--- src/rtl/reset_seq.sv ---
// Reset sequencer: synchronizes reset_in release, then releases NUM_OUT resets one by one.
// Optional software reset request is compiled in with `define RESET_SEQ_SWRST_EN.
module reset_seq #(
    parameter int SYNC_STAGES = 2,
    parameter int NUM_OUT     = 4,
    parameter int MIN_ASSERT  = 8,
    parameter int STAGE_DLY   = 4
) (
    input  logic               clk,
    input  logic               reset_in,
    input  logic               sw_rst_req,
    output logic [NUM_OUT-1:0] reset_out,
    output logic               done,
    output logic [1:0]         state
);
    localparam int IDX_W = $clog2(NUM_OUT + 1);
    localparam logic [7:0]       HOLD_LAST = 8'(MIN_ASSERT - 1);
    localparam logic [7:0]       STEP_LAST = 8'(STAGE_DLY - 1);
    localparam logic [IDX_W-1:0] IDX_LAST  = IDX_W'(NUM_OUT - 1);

    typedef enum logic [1:0] {HOLD = 2'd0, RELEASE = 2'd1, DONE = 2'd2} state_e;

    state_e             state_q, state_d;
    logic [7:0]         cnt_q, cnt_d;
    logic [IDX_W-1:0]   idx_q, idx_d;
    logic [NUM_OUT-1:0] rout_q, rout_d;
    logic               done_q, done_d;
    logic [SYNC_STAGES-1:0] sync_q;
    logic               rst_sync;
    logic               sw_rst;

    always_ff @(posedge clk or negedge reset_in) begin
        if (!reset_in) sync_q <= '0;
        else           sync_q <= {sync_q[SYNC_STAGES-2:0], 1'b1};
    end
    assign rst_sync = sync_q[SYNC_STAGES-1];

`ifdef RESET_SEQ_SWRST_EN
    assign sw_rst = sw_rst_req;
`else
    logic unused_sw;
    assign unused_sw = sw_rst_req;
    assign sw_rst    = 1'b0;
`endif

    always_comb begin
        state_d = state_q;
        cnt_d   = cnt_q;
        idx_d   = idx_q;
        rout_d  = rout_q;
        done_d  = done_q;
        unique case (state_q)
            HOLD: begin
                // A software request here only restarts the hold period
                if (sw_rst || !rst_sync) begin
                    cnt_d = '0;
                end else if (cnt_q == HOLD_LAST) begin
                    rout_d[0] = 1'b1;
                    cnt_d     = '0;
                    idx_d     = IDX_W'(1);
                    if (NUM_OUT == 1) begin
                        state_d = DONE;
                        done_d  = 1'b1;
                    end else begin
                        state_d = RELEASE;
                    end
                end else begin
                    cnt_d = cnt_q + 8'd1;
                end
            end
            RELEASE: begin
                if (sw_rst) begin
                    state_d = HOLD;
                    cnt_d   = '0;
                    idx_d   = '0;
                    rout_d  = '0;
                    done_d  = 1'b0;
                end else if (cnt_q == STEP_LAST) begin
                    for (int k = 0; k < NUM_OUT; k++)
                        if (IDX_W'(k) == idx_q) rout_d[k] = 1'b1;
                    cnt_d = '0;
                    idx_d = idx_q + IDX_W'(1);
                    if (idx_q == IDX_LAST) begin
                        state_d = DONE;
                        done_d  = 1'b1;
                    end
                end else begin
                    cnt_d = cnt_q + 8'd1;
                end
            end
            DONE: begin
                if (sw_rst) begin
                    state_d = HOLD;
                    cnt_d   = '0;
                    idx_d   = '0;
                    rout_d  = '0;
                    done_d  = 1'b0;
                end
            end
            default: begin
                state_d = HOLD;
                cnt_d   = '0;
                idx_d   = '0;
                rout_d  = '0;
                done_d  = 1'b0;
            end
        endcase
    end

    always_ff @(posedge clk or negedge reset_in) begin
        if (!reset_in) begin
            state_q <= HOLD;
            cnt_q   <= '0;
            idx_q   <= '0;
            rout_q  <= '0;
            done_q  <= 1'b0;
        end else begin
            state_q <= state_d;
            cnt_q   <= cnt_d;
            idx_q   <= idx_d;
            rout_q  <= rout_d;
            done_q  <= done_d;
        end
    end

    // Gating with reset_in makes assertion immediate even between clock edges
    assign reset_out = rout_q & {NUM_OUT{reset_in}};
    assign done      = done_q;
    assign state     = state_q;
endmodule

--- config.mk ---
export PLATFORM = asap7
export DESIGN_NAME = reset_seq
export DESIGN_NICKNAME = d
export VERILOG_FILES = /design/src/rtl/reset_seq.sv
export SDC_FILE = /design/constraint.sdc
export NUM_CORES = 1
export LEC_CHECK = 0
export BUFFER_PORTS_ARGS = -buffer_cell BUFx2_ASAP7_75t_R
export CAP_MARGIN = 20
export CORE_UTILIZATION = 45
export CORNER = WC
export CTS_CLUSTER_SIZE = 12
export DETAILED_ROUTE_END_ITERATION = 8
export GPL_ROUTABILITY_DRIVEN = 0
export HOLD_SLACK_MARGIN = 2.0
export PLACE_DENSITY = 0.68
export SYNTH_ARGS = -nofsm -noshare
export SYNTH_HDL_FRONTEND = slang
export SYNTH_SLANG_ARGS = --single-unit
--- constraint.sdc ---
# times in ps, capacitances in fF
create_clock -name clk -period 940 [get_ports clk]
set_clock_uncertainty 10 [all_clocks]
set_input_delay 188 -clock clk [delete_from_list [all_inputs] [get_ports clk]]
set_output_delay 188 -clock clk [all_outputs]
set_load 5 [all_outputs]
--- asap7_excerpts/config.mk ---
# Some lines of asap7/config.mk
# A value set with ?= is a default, which the design's own settings replace.
export DONT_USE_CELLS          = *x1p*_ASAP7* *xp*_ASAP7*
export DONT_USE_CELLS          += SDF* ICG*
export PLACE_DENSITY ?= 0.60
export MIN_ROUTING_LAYER       ?= M2
export MIN_CLK_ROUTING_LAYER   ?= M4
export MAX_ROUTING_LAYER       ?= M7
--- asap7_excerpts/tech.lef ---
# Some lines of asap7/lef/asap7_tech_1x_201209.lef
LAYER M2
  TYPE ROUTING ;
  DIRECTION HORIZONTAL ;
  WIDTH 0.018 ;
  PITCH 0.045 0.036 ;
END M2
LAYER M3
  TYPE ROUTING ;
  DIRECTION VERTICAL ;
  PITCH 0.036 ;
  WIDTH 0.018 ;
END M3
LAYER M4
  TYPE ROUTING ;
  DIRECTION HORIZONTAL ;
  PITCH 0.048 ;
  WIDTH 0.024 ;
END M4
LAYER M5
  TYPE ROUTING ;
  DIRECTION VERTICAL ;
  PITCH 0.048 ;
  WIDTH 0.024 ;
END M5
LAYER M6
  TYPE ROUTING ;
  DIRECTION HORIZONTAL ;
  PITCH 0.064 ;
  WIDTH 0.032 ;
END M6
LAYER M7
  TYPE ROUTING ;
  DIRECTION VERTICAL ;
  PITCH 0.064 ;
  WIDTH 0.032 ;
  TYPE ROUTING ;
  DIRECTION VERTICAL ;
END M7
# Some lines of asap7/lef/asap7sc7p5t_28_R_1x_220121a.lef
SITE asap7sc7p5t
  CLASS CORE ;
  SIZE 0.054 BY 0.270 ;
END asap7sc7p5t
--- asap7_excerpts/setRC.tcl ---
# Some lines of asap7/setRC.tcl
# Resistance in kohm and capacitance in fF, per um of wire. Final timing uses extracted values instead.
set_layer_rc -layer M2 -resistance 4.62311E-02 -capacitance 1.84542E-01
set_layer_rc -layer M3 -resistance 3.63251E-02 -capacitance 1.53955E-01
set_layer_rc -layer M4 -resistance 2.03083E-02 -capacitance 1.89434E-01
set_layer_rc -layer M5 -resistance 1.93005E-02 -capacitance 1.71593E-01
set_layer_rc -layer M6 -resistance 1.18619E-02 -capacitance 1.76146E-01
set_layer_rc -layer M7 -resistance 1.25311E-02 -capacitance 1.47030E-01
set_wire_rc -signal -resistance 3.23151E-02 -capacitance 1.73323E-01
set_wire_rc -clock -resistance 5.13971E-02 -capacitance 1.44549E-01
--- asap7_excerpts/cells.lib ---
/* An excerpt, not the whole library; the values are those that the flow read. Cells: for some kinds
   of gate, the type with the most total area after synthesis of run 1. Some cells of the worst
   setup path after synthesis of run 1 are included. Delay tables are given for some arcs of that
   path. The other tables are samples, cut to their first index points. All files have the units and
   conditions of the first. Other cells, attributes and tables are omitted. */
/* asap7/lib/NLDM/asap7sc7p5t_AO_RVT_SS_nldm_211120.lib.gz */
library (asap7sc7p5t_AO_RVT_SS_nldm_211120) {
  delay_model : table_lookup;
  capacitive_load_unit (1,ff);
  leakage_power_unit : "1pW";
  time_unit : "1ps";
  voltage_unit : "1V";
  nom_temperature : 100;
  nom_voltage : 0.63;
  operating_conditions (PVT_0P63V_100C) {
    process : 1;
    temperature : 100;
    voltage : 0.63;
  }
  power_lut_template (power_template_7x7_x1) {
    variable_1 : input_transition_time;
    variable_2 : total_output_net_capacitance;
  }
  cell (AO21x1_ASAP7_75t_R) {
    area : 0.08748;
    leakage_power () {
      value : 1595.57;
    }
    pin (Y) {
      direction : output;
      function : "(A1 * A2) + (B)";
      internal_power () {
        related_pin : "B";
        when : "(!A1 * !A2)";
        rise_power (power_template_7x7_x1) {
          index_1 ("5, 10, 20");
          index_2 ("0.72, 1.44, 2.88");
          values ( \
            "0.0825674, 0.085276, 0.087346", \
            "0.0801757, 0.0829891, 0.0852547", \
            "0.0757783, 0.0782676, 0.0810863" \
          );
        }
      }
    }
    pin (A1) {
      direction : input;
      capacitance : 0.514506;
      rise_capacitance : 0.514506;
      fall_capacitance : 0.50706;
    }
    pin (A2) {
      direction : input;
      capacitance : 0.528252;
      rise_capacitance : 0.528014;
      fall_capacitance : 0.528252;
    }
    pin (B) {
      direction : input;
      capacitance : 0.529141;
      rise_capacitance : 0.525341;
      fall_capacitance : 0.529141;
    }
  }
}
/* asap7/lib/NLDM/asap7sc7p5t_SEQ_RVT_SS_nldm_220123.lib */
library (asap7sc7p5t_SEQ_RVT_SS_nldm_220123) {
  power_lut_template (passive_power_template_7x1) {
    variable_1 : input_transition_time;
  }
  cell (DFFASRHQNx1_ASAP7_75t_R) {
    area : 0.37908;
    leakage_power () {
      value : 4004.39;
    }
    pin (QN) {
      direction : output;
      function : "IQN";
    }
    pin (CLK) {
      direction : input;
      capacitance : 0.433982;
      rise_capacitance : 0.433982;
      fall_capacitance : 0.433396;
      internal_power () {
        when : "(!D * !RESETN * !SETN * !QN)";
        rise_power (passive_power_template_7x1) {
          index_1 ("5, 10");
          values ( \
            "0.212268, 0.210696" \
          );
        }
      }
    }
    pin (D) {
      direction : input;
      capacitance : 0.527811;
      rise_capacitance : 0.527811;
      fall_capacitance : 0.521693;
    }
    pin (RESETN) {
      direction : input;
      capacitance : 0.704025;
      rise_capacitance : 0.704025;
      fall_capacitance : 0.701066;
    }
    pin (SETN) {
      direction : input;
      capacitance : 1.02641;
      rise_capacitance : 1.02641;
      fall_capacitance : 1.0259;
    }
    ff (IQN,IQNN) {
      clear : "!SETN";
      clocked_on : "CLK";
      next_state : "!D";
      preset : "!RESETN";
    }
  }
}
/* asap7/lib/NLDM/asap7sc7p5t_SIMPLE_RVT_SS_nldm_211120.lib.gz */
library (asap7sc7p5t_SIMPLE_RVT_SS_nldm_211120) {
  lu_table_template (delay_template_7x7_x1) {
    variable_1 : input_net_transition;
    variable_2 : total_output_net_capacitance;
  }
  cell (AND2x2_ASAP7_75t_R) {
    area : 0.08748;
    leakage_power () {
      value : 2258.46;
    }
    pin (Y) {
      direction : output;
      function : "(A * B)";
      timing () {
        related_pin : "A";
        timing_sense : positive_unate;
        timing_type : combinational;
        cell_rise (delay_template_7x7_x1) {
          index_1 ("5, 10, 20, 40, 80, 160, 320");
          index_2 ("1.44, 2.88, 5.76, 11.52, 23.04, 46.08, 92.16");
          values ( \
            "28.3316, 34.0124, 44.018, 62.8871, 99.9702, 173.82, 321.398", \
            "29.7593, 35.4373, 45.4499, 64.3206, 101.411, 175.287, 322.839", \
            "32.3821, 38.0424, 48.0519, 66.9258, 104.02, 177.899, 325.455", \
            "37.2507, 42.8406, 52.8431, 71.8235, 108.918, 182.801, 330.359", \
            "44.7784, 50.621, 60.8046, 79.8156, 116.901, 190.783, 338.347", \
            "55.4536, 61.563, 71.9783, 91.0546, 128.687, 202.33, 349.725", \
            "69.5772, 76.2501, 87.1494, 106.332, 143.554, 217.55, 365.145" \
          );
        }
      }
    }
    pin (A) {
      direction : input;
      capacitance : 0.447496;
      rise_capacitance : 0.447496;
      fall_capacitance : 0.437154;
    }
    pin (B) {
      direction : input;
      capacitance : 0.490388;
      rise_capacitance : 0.489888;
      fall_capacitance : 0.490388;
    }
  }
}
# == Word level (Yosys, flattened, before mapping) ==
# Index checks and enable logic that the tools add are counted.
# classes
add_sub_neg,2
n_eq_ne,16
mux,25
bitwise,3
reduce_logical,10
# ops
operator,count
$mux 8,3
$pmux 8 s3,1
$ne 2x2->1 const B,8
$reduce_and 3->1,4
$reduce_and 5->1,2
$mux 3,3
$pmux 3 s3,1
$add 8x1->8 const B,1
$eq 8x2->1 const B,1
$eq 8x3->1 const B,1
$mux 1,8
$mux 2,4
$eq 2x3->1 const A,2
$pmux 2 s3,1
$pmux 3 s2,1
$and 4x4->4,1
$mux 4,1
$reduce_and 4->1,1
$add 3x1->3 const B,1
$eq 1x3->1 const A,1
$eq 3x2->1 const B,1
$logic_not 3->1,1
$pmux 1 s3,1
$eq 2x1->1 const B,1
other kinds (5),6
# totals
register_bits,20
input_bits,3
output_inout_bits,7
word_cells,65

# == Longest topological paths before layout ==
# Gate-level depths: netlist of run 1.
# depth
depth_word,4
mapped_depth,6
depth_no_buf,4

# == Least setup slack after synthesis of run 1 ==
# OpenSTA, ideal clock, no wires.
# synth_timing
path_type,input to output
start,input reset_in
end,output reset_out[3]
t_arrival_ps,227.9
required_ps,742.0
setup_slack_ps,514.1
stages,1
n_path_buf,0
path_cell_list,AND2x2
# synth_between
elab_chain_cells,1
# synth_lines
item,line_no,source
start: declaration,10,"input logic reset_in,"
$and 4x4->4,127,assign reset_out = rout_q & {NUM_OUT{reset_in}};
end: declaration,12,"output logic [NUM_OUT-1:0] reset_out,"
# No other way between the ends.

# == Worst setup path after layout of run 1 ==
# layout_timing
start,input reset_in
end,output reset_out[0]
# The elaborated chain is that of the path after synthesis.

# == Use of the excerpt's cells after synthesis of run 1 ==
# synth_cells_by_type
cell_type,count,area_um2
DFFASRHQNx1,19,7.203
AO21x1,10,0.875
AND2x2,8,0.700
types not in the excerpt (28),75,7.611
all cells,112,16.388

# == Slew, load and delay along the worst setup path after synthesis of run 1 ==
# OpenSTA, ideal clock, no wires.
# synth_launch
path_type,input to output
input_arrival_ps,188.0
# synth_path_arcs
cell_type,pins,edges,in_slew_ps,output_load_fF,arc_delay_ps
AND2x2,A->Y,rise->rise,0.0,5.00,39.9
# synth_path_end
t_arrival_ps,227.9
required_ps,742.0
setup_slack_ps,514.1

==> metrics.cfg, run 1 <==
[run_status]
status = complete, no violations

[synthesis]
synth_area_leaders = DFFASRHQNx1 44%, AO21x1 5.3%, AND2x2 4.3%
yosysSeqAreaShare_pct = 44.0
ys_ff_latch = 19
syn_area_um2 = 16.4
syn-instance-count = 112
syn_avg_cell_area_um2 = 0.146
yosysTopAreaCellShare_pct = 44.0
yosysTopAreaCell = DFFASRHQNx1
ys_warn_count = 1
synth_cell_types = 31

[die]
rows = 22
start_util_pct = 46.0
pin_count = 10
placeableCoreArea_um2 = 35.6
die_h_um = 8.03
die_area_um2 = 64.5
die_x_um = 8.03

[sta]
period_share_pct = 59.6
fmax_ghz = 1.78
relSlewSlack_pct = 47.8
hold_ws_ps = 57.5
setup_viol = 0
maxSlewViolCount = 0
tns_ps = 0
finalHoldViolCount = 0
worst_slew_pin_slew_ps = 167
rsz0062_at_grt = no
period_needed_ps = 561
worst_slack_ps = 379

[critical_path]
cp-end-kind = primary output
worstReg2RegStart = state[1]
reg2regPathDepth = 4
start_kind = input pin
critPathArrivalTime_ps = 363
r2r-end = cnt_q[5]
cp_data_required_time_ps = 742
crit_type = input pin to primary output
regToRegSetupSlack_ps = 521
cp_max_fo = 23

[cells_and_area]
drive_gt1_share_pct = 29.9
utilization_pct = 52.0
multi_input_area_um2 = 7.52
nets = 138
mostFrequentLayoutCell = TIEHIx1
num_antenna_cells = 0
fillerInstances = 184
seq_area_um2 = 7.20
syn_to_final_growth_pct = 13.1
final_cell_mix = 20 x TIEHIx1, 19 x DFFASRHQNx1, 15 x INVx1

[clock_tree]
cts_hold_buffers = 0
clk_pin_slew_worst_paths_ps = 48
insertion_delay_ps = 67
cts_setup_buffers = 0
cts_num_sinks = 19
htreeDepth = 1
cts-resized-gates = 0
clockBufferDepth = 2
cts_made_buffers = 3
cts_tree = built
root_buffer = BUFx2

[min_path]
min_from = sync_q[0]
holdPathEnd = sync_q[1]
hold_path_class = register to register
hold_path_depth = 1

[drt]
m2_length_um = 94
ant_nets = 0
m4_length_um = 17
vias_per_cell = 5.76
dr.first_iter.drc_count = 18
drtPass1Iterations = 2
wire_per_inst_um = 1.31
post-route-drc-count = 0
route.vias.total = 1025
wl_um = 234
wl_m3_um = 119

[run]
maxCapViolations = 0

[place]
io_buffers = 8
place_ws_ps = 376
dpl.hpwl_um = 174

[power]
powerDensity_nw_per_um2 = 3690
p_leak_nw = 176
peakVddDrop_mv = 1.35

[global_route]
grt_pass1_wl_um = 407
grt-ovfl-total = 0
grt_max_degree = 24
grt_pass1_vias = 924
grt_use_total_pct = 4.77

-- per-stage QoR --
stage	instance area, um^2	power [mW]	instances
floorplan	17.2	0.0573	131
global placement	18.2	0.0598	174
detailed placement	18.2	0.0602	174
CTS	18.5	0.0690	178
global route	18.5	0.0715	178
finish	18.5	0.0684	178
-- final cells by class --
cell class | count | share of cell area [%]
clock buffer | 4 | 1.57
tie | 20 | 4.72
multi-input combinational | 66 | 40.6
inverter | 17 | 4.17
sequential | 19 | 38.9
timing repair buffer | 8 | 3.15
tap | 44 | 6.92
-- report_power, final --
group	internal, mW	switching, mW
sequential	0.0204	0.00723
clock	0.00338	0.00549
combinational	0.0140	0.0177
-- synth_stat cells --
| cell type | number |
|---|---|
| BUFx2 | 6 |
| AO31x2 | 3 |
| AO21x1 | 10 |
| BUFx4f | 1 |
| OA21x2 | 1 |
| AO32x1 | 4 |
| AND4x2 | 4 |
| DFFASRHQNx1 | 19 |
| OR2x2 | 1 |
| AO211x2 | 1 |
| OR4x2 | 1 |
| AND2x2 | 8 |
| OAI21x1 | 1 |
| NOR2x2 | 1 |
| TIEHIx1 | 1 |
| AOI22x1 | 3 |
| XNOR2x2 | 2 |
| AO22x1 | 1 |
| INVx2 | 2 |
| AOI21x1 | 1 |
| OR4x1 | 1 |
| OR3x1 | 1 |
| OA211x2 | 3 |
| NAND3x1 | 1 |
| AND5x1 | 1 |
| AND5x2 | 1 |
| NAND2x1 | 3 |
| BUFx6f | 2 |
| AND3x1 | 8 |
| NOR2x1 | 5 |
| INVx1 | 15 |
-- per-layer routing --
layer / share of wire (%) / vias to the layer above / track usage, %
M1: - / 407 / -
M2: 40 / 561 / 11.1
M3: 51 / 49 / 9.38
M4: 7.3 / 8 / 1.45
M5: 1.3 / 0 / 1.39
M6: 0 / 0 / 0
M7: 0 / - / 0
-- cell families (layout without fill, tap and decap cells) --
group	after synthesis	count (layout)	share of synthesized area (%)
AND/OR/NAND/NOR	36	36	22.4
AO/OA/AOI/OAI	28	28	21.5
buffers and inverters	26	29	9.88
flip-flops	19	19	44.0
XOR/XNOR	2	2	1.96
other	1	20	0.267
-- worst max path at each step --
stage               slack (ps)  startpoint  cells past startpoint            to
floorplan                  514    reset_in                      1  reset_out[3]
global placement           377    reset_in                      3  reset_out[0]
detailed placement         376    reset_in                      3  reset_out[0]
CTS                        376    reset_in                      3  reset_out[0]
global route               367    reset_in                      3  reset_out[0]
finish                     379    reset_in                      3  reset_out[0]
-- flip-flops by register name, summed over array words and instances, names as in the netlist --
name	cells
cnt_q	8
done	1
sync_q	2
rout_q	3
idx_q	3
state	2
-- critical path, cell delays in order --
cell,delay [ps]
BUFx2,75
AND2x2,55
BUFx2,42
Power figures use the tool's default switching activity.
==> inputs of run 2 (changes only) <==
==> constraint.sdc (replaced) <==
# times in ps, capacitances in fF
create_clock -name clk -period 540 [get_ports clk]
set_clock_uncertainty 10 [all_clocks]
set_input_delay 108 -clock clk [delete_from_list [all_inputs] [get_ports clk]]
set_output_delay 108 -clock clk [all_outputs]
set_load 5 [all_outputs]
==> metrics.cfg, run 2 (synthesized netlist as in run 1, its figures left out) <==
[run_status]
status = complete, no violations  ; unchanged

[critical_path]
startpoint = state[0]  ; was reset_in
start_kind = register  ; was input pin
cp_data_required_time_ps = 422  ; was 742 ps
critPathSlowestCell = DFFASRHQNx1  ; was BUFx2
cp_max_fo = 14  ; was 23
cpPeakStageDelay_ps = 139  ; was 75 ps
worstPathCellList = INVx2, BUFx2  ; was BUFx2, AND2x2, BUFx2
cp-end-kind = primary output  ; unchanged
crit_type = register to primary output  ; was input pin to primary output
crit_end = state[0]  ; was reset_out[0]
reg2regPathDepth = 4  ; unchanged
regToRegSetupSlack_ps = 140  ; was 521 ps
r2r-end = cnt_q[3]  ; was cnt_q[5]
worstReg2RegStart = state[0]  ; was state[1]
critPathArrivalTime_ps = 341  ; was 363 ps

[sta]
period_needed_ps = 459
setup_viol = 0  ; unchanged
tns_ps = 0  ; unchanged
finalHoldViolCount = 0  ; unchanged
worst_slack_ps = 81.0  ; was 379 ps
rsz0062_at_grt = no  ; unchanged
worst_slew_pin_slew_ps = 148  ; was 167 ps
period_share_pct = 85.0
hold_ws_ps = 40.1  ; was 57.5 ps
fmax_ghz = 2.18
maxSlewViolCount = 0  ; unchanged
relSlewSlack_pct = 53.8  ; was 47.8%

[global_route]
grt-ovfl-total = 0  ; unchanged
grt_use_total_pct = 4.97  ; was 4.77%
grt_pass1_wl_um = 421  ; was 407 um
grt_pass1_vias = 970  ; was 924
grt_max_degree = 24  ; unchanged

[clock_tree]
cts_setup_buffers = 0  ; unchanged
cts-resized-gates = 0  ; unchanged
cts_tree = built  ; unchanged
insertion_delay_ps = 67  ; about the same
htreeDepth = 1  ; unchanged
clockBufferDepth = 2  ; unchanged
cts_num_sinks = 19  ; unchanged
clk_pin_slew_worst_paths_ps = 49  ; was 48 ps
cts_made_buffers = 3  ; unchanged
cts_hold_buffers = 0  ; unchanged
root_buffer = BUFx2  ; unchanged

[cells_and_area]
num_antenna_cells = 0  ; unchanged
design_area_um2 = 18.6  ; was 18.5 um^2
nets = 139  ; was 138
syn_to_final_growth_pct = 13.5  ; was 13.1%
mostFrequentLayoutCell = TIEHIx1  ; unchanged
largestRegisters = cnt_q: 8 flops, idx_q: 3 flops, rout_q: 3 flops  ; unchanged
top_register = cnt_q  ; unchanged
final_cell_mix = 20 x TIEHIx1, 19 x DFFASRHQNx1, 15 x INVx1  ; unchanged
fillerInstances = 200  ; was 184
largest_reg_flops = 8  ; unchanged
drive_gt1_share_pct = 30.4  ; was 29.9%

[power]
power.total_mw = 0.120  ; was 0.0684 mW
peakVddDrop_mv = 1.97  ; was 1.35 mV
powerDensity_nw_per_um2 = 6430  ; was 3690 nW/um^2
p_leak_nw = 177  ; was 176 nW

[run]
maxCapViolations = 0  ; unchanged

[drt]
wl_um = 243  ; was 234 um
route.vias.total = 1035  ; was 1025
ant_nets = 0  ; unchanged
drtPass1Iterations = 3  ; was 2
vias_per_cell = 5.78  ; was 5.76
wire_per_inst_um = 1.36  ; was 1.31 um
post-route-drc-count = 0  ; unchanged
dr.first_iter.drc_count = 39  ; was 18

[die]
die_h_um = 8.03  ; unchanged
die_area_um2 = 64.5  ; unchanged
start_util_pct = 46.0  ; unchanged
pin_count = 10  ; unchanged
die_x_um = 8.03  ; unchanged
placeableCoreArea_um2 = 35.6  ; unchanged
rows = 22  ; unchanged

[place]
io_buffers = 8  ; unchanged
place_ws_ps = 136  ; was 376 ps
dpl.hpwl_um = 180  ; was 174 um
place_area_um2 = 18.3  ; was 18.2 um^2

[min_path]
hold_path_class = input pin to async pin  ; was register to register

==> run 2: cell type report <==
cell class | instances | area [um^2] | share of cell area (%)
Clock buffer | 4 | 0.292 | 1.57
Tie cell | 20 | 0.875 | 4.70
Multi-Input combinational cell | 66 | 7.52 | 40.4
Inverter | 17 | 0.773 | 4.15
Sequential cell | 19 | 7.20 | 38.7
Tap cell | 44 | 1.28 | 6.90
Timing Repair Buffer | 9 | 0.656 | 3.53
==> run 2: worst min-delay path by stage <==
| stage | start | to | slack [ps] | depth (start not counted) |
|---|---|---|---|---|
| floorplan | sync_q[0] | sync_q[1] | 57 | 1 |
| CTS | reset_in | rout_q[1] | 41 | 1 |
| global route | reset_in | rout_q[1] | 42 | 1 |
| detailed placement | sync_q[0] | sync_q[1] | 59 | 1 |
| finish | reset_in | rout_q[1] | 40 | 1 |
| global placement | sync_q[0] | sync_q[1] | 58 | 1 |
==> run 2: report_power, final <==
part / switching [mW] / internal, mW / leakage, nW
clock: 0.00947 / 0.00587 / 3.77
sequential: 0.0109 / 0.0356 / 38.2
combinational: 0.0328 / 0.0250 / 135
total: 0.0531 / 0.0664 / 177
==> run 2: metal layers <==
layer | GRT usage, % | share of wire, % | up-vias | wire (um)
M7 | 0 | 0 | - | 0
M6 | 0 | 0 | 0 | 0
M5 | 1.78 | 2.5 | 0 | 6
M4 | 1.45 | 5.3 | 9 | 13
M3 | 10.4 | 52 | 45 | 127
M2 | 10.6 | 40 | 572 | 96
M1 | - | - | 409 | -
==> run 2: through the flow <==
| stage | utilization (%) | std cells |
|---|---|---|
| 2_1_floorplan | - | 131 |
| 3_3_place_gp | 51.4 | 175 |
| 3_5_place_dp | 51.4 | 175 |
| 4_1_cts | 52.3 | 179 |
| 5_1_grt | 52.3 | 179 |
| 6_report | 52.3 | 179 |
==> run 2: critical path: cells and delay by family (launching register included) <==
| kind | cells | cell delay (ps) |
|---|---|---|
| buffers and inverters | 2 | 134 |
| flip-flops | 1 | 139 |
==> inputs of run 3 (changes only) <==
--- a/config.mk
+++ b/config.mk
@@ -13,7 +13,7 @@
 export DETAILED_ROUTE_END_ITERATION = 8
 export GPL_ROUTABILITY_DRIVEN = 0
 export HOLD_SLACK_MARGIN = 2.0
-export PLACE_DENSITY = 0.68
+export PLACE_DENSITY = 0.7
 export SYNTH_ARGS = -nofsm -noshare
 export SYNTH_HDL_FRONTEND = slang
 export SYNTH_SLANG_ARGS = --single-unit
==> constraint.sdc (replaced) <==
# times in ps, capacitances in fF
create_clock -name clk -period 410 [get_ports clk]
set_clock_uncertainty 10 [all_clocks]
set_input_delay 82 -clock clk [delete_from_list [all_inputs] [get_ports clk]]
set_output_delay 82 -clock clk [all_outputs]
set_load 5 [all_outputs]
==> metrics.cfg, run 3 (synthesized netlist as in run 1, its figures left out) <==
[clock_tree]
cts_made_buffers = 3  ; unchanged
clockBufferDepth = 2  ; unchanged
cts_tree = built  ; unchanged
htreeDepth = 1  ; unchanged
root_buffer = BUFx2  ; unchanged
clk_pin_slew_worst_paths_ps = 52  ; was 49 ps
cts_num_sinks = 19  ; unchanged
insertion_delay_ps = 68  ; was 67 ps

[power]
pwr-share-comb_pct = 49.8  ; was 48.3%
powerDensity_nw_per_um2 = 8840  ; was 6430 nW/um^2
p_int_mw = 0.0977  ; was 0.0664 mW
p_leak_nw = 192  ; was 177 nW
peakVddDrop_mv = 3.08  ; was 1.97 mV
p_sw_mw = 0.0725  ; was 0.0531 mW
clkPwrFrac_pct = 16.1  ; was 12.8%
swShare_pct = 42.6  ; was 44.4%
p_seq_share_pct = 34.1  ; was 38.8%

[die]
die_area_um2 = 64.5  ; unchanged
start_util_pct = 46.0  ; unchanged
placeableCoreArea_um2 = 35.6  ; unchanged
die_x_um = 8.03  ; unchanged
pin_count = 10  ; unchanged
die_h_um = 8.03  ; unchanged
rows = 22  ; unchanged

[critical_path]
start_kind = register  ; unchanged
worstReg2RegStart = cnt_q[6]  ; was state[0]
cp_data_required_time_ps = 318  ; was 422 ps
r2r-end = cnt_q[5]  ; was cnt_q[3]
critPathArrivalTime_ps = 302  ; was 341 ps
reg2regPathDepth = 4  ; unchanged
regToRegSetupSlack_ps = 35  ; was 140 ps
cp-end-kind = primary output  ; unchanged
cp_max_fo = 12  ; was 14
crit_type = register to primary output  ; unchanged

[cells_and_area]
syn_to_final_growth_pct = 17.6  ; was 13.5%
final_cell_mix = 20 x TIEHIx1, 19 x DFFASRHQNx1, 17 x BUFx2  ; was 20 x TIEHIx1, 19 x DFFASRHQNx1, 15 x INVx1
num_antenna_cells = 0  ; unchanged
top_register = cnt_q  ; unchanged
mostFrequentLayoutCell = TIEHIx1  ; unchanged
largestRegisters = cnt_q: 8 flops, idx_q: 3 flops, rout_q: 3 flops  ; unchanged
drive_gt1_share_pct = 33.8  ; was 30.4%
largest_reg_flops = 8  ; unchanged
nets = 146  ; was 139

[sta]
finalHoldViolCount = 0  ; unchanged
hold_ws_ps = 17.5  ; was 40.1 ps
relSlewSlack_pct = 67.9  ; was 53.8%
worst_slew_pin_slew_ps = 103  ; was 148 ps
period_share_pct = 96.0
maxSlewViolCount = 0  ; unchanged
setup_viol = 0  ; unchanged
rsz0062_at_grt = no  ; unchanged
fmax_ghz = 2.54
tns_ps = 0  ; unchanged
period_needed_ps = 394

[drt]
wl_um = 254  ; was 243 um
post-route-drc-count = 0  ; unchanged
wire_per_inst_um = 1.37  ; was 1.36 um
drtPass1Iterations = 2  ; was 3
wl_m3_um = 130  ; was 127 um
m2_length_um = 102  ; was 96 um
vias_per_cell = 5.75  ; was 5.78
dr.first_iter.drc_count = 20  ; was 39
ant_nets = 0  ; unchanged
route.vias.total = 1069  ; was 1035
m4_length_um = 15  ; was 13 um

[global_route]
grt_pass1_vias = 1021  ; was 970
grt_max_degree = 14  ; was 24
grt_use_total_pct = 5.29  ; was 4.97%
grt_pass1_wl_um = 444  ; was 421 um
grt-ovfl-total = 0  ; unchanged

[run_status]
status = complete, no violations  ; unchanged

[place]
io_buffers = 8  ; unchanged
dpl.hpwl_um = 195  ; was 180 um

[min_path]
hold_path_class = input pin to async pin  ; unchanged

[run]
maxCapViolations = 0  ; unchanged

==> run 3: cell types whose count changed in the layout (fill, tap and decap cells not counted) <==
cell | before | now
BUFx2 | 13 | 17
BUFx3 | 0 | 2
BUFx10 | 0 | 1
==> run 3: critical path, cell delays in order (launching register included) <==
cell and delay, ps:
DFFASRHQNx1 110, INVx2 27, BUFx3 49, BUFx3 46
==> run 3: how the worst max path moves through the flow <==
| stage | from | to | slack (ps) | cells after the start |
|---|---|---|---|---|
| after floorplan | state[1] | cnt_q[5] | 32 | 5 |
| after global placement | cnt_q[6] | cnt_q[5] | 42 | 4 |
| after detailed placement | cnt_q[4] | cnt_q[5] | 39 | 4 |
| after CTS | state[0] | state[0] | 9 | 3 |
| after global routing | state[0] | state[0] | 5 | 3 |
| final | state[0] | state[0] | 16 | 3 |
==> run 3: metal layers <==
metal	global-route usage, %	up-vias	part of all wire, %
M1	-	423	-
M2	11.7	590	40
M3	11.0	47	51
M4	1.32	9	5.9
M5	1.78	0	2.0
M6	0	0	0
M7	0	-	0
==> run 3: cell type report <==
class / instances / area, um^2
Multi-Input combinational cell: 66 / 7.52
Inverter: 17 / 0.773
Timing Repair Buffer: 16 / 1.20
Fill cell: 211 / 16.3
Sequential cell: 19 / 7.20
Tap cell: 44 / 1.28
Tie cell: 20 / 0.875
Clock buffer: 4 / 0.423
==> run 3: what timing repair did <==
action,CTS,global route
cloned,0,0
hold buffers,1,0
resized for setup,1,1
setup buffers,1,0
endpoints found under the hold margin,8,0
setup endpoints to repair,2,1
==> run 3: stage by stage <==
step           utilization, %  instance area [um^2]  setup WS, ps  power [mW]  instances
6_report                 54.1                  19.3          16.2       0.170        186
3_3_place_gp             52.5                  18.7          42.5       0.141        180
2_1_floorplan               -                  17.2          32.2       0.131        131
4_1_cts                  54.1                  19.3          8.68       0.171        186
3_5_place_dp             52.5                  18.7          39.0       0.142        180
5_1_grt                  54.1                  19.3          5.36       0.177        186
==> run 3: power by group through the flow <==
stage	clock, mW	combinational [mW]	sequential (mW)
3_3_place_gp	0	0.0802	0.0609
4_1_cts	0.0280	0.0849	0.0581
2_1_floorplan	0	0.0731	0.0579
3_5_place_dp	0	0.0809	0.0613
6_report	0.0274	0.0849	0.0582
5_1_grt	0.0292	0.0889	0.0591
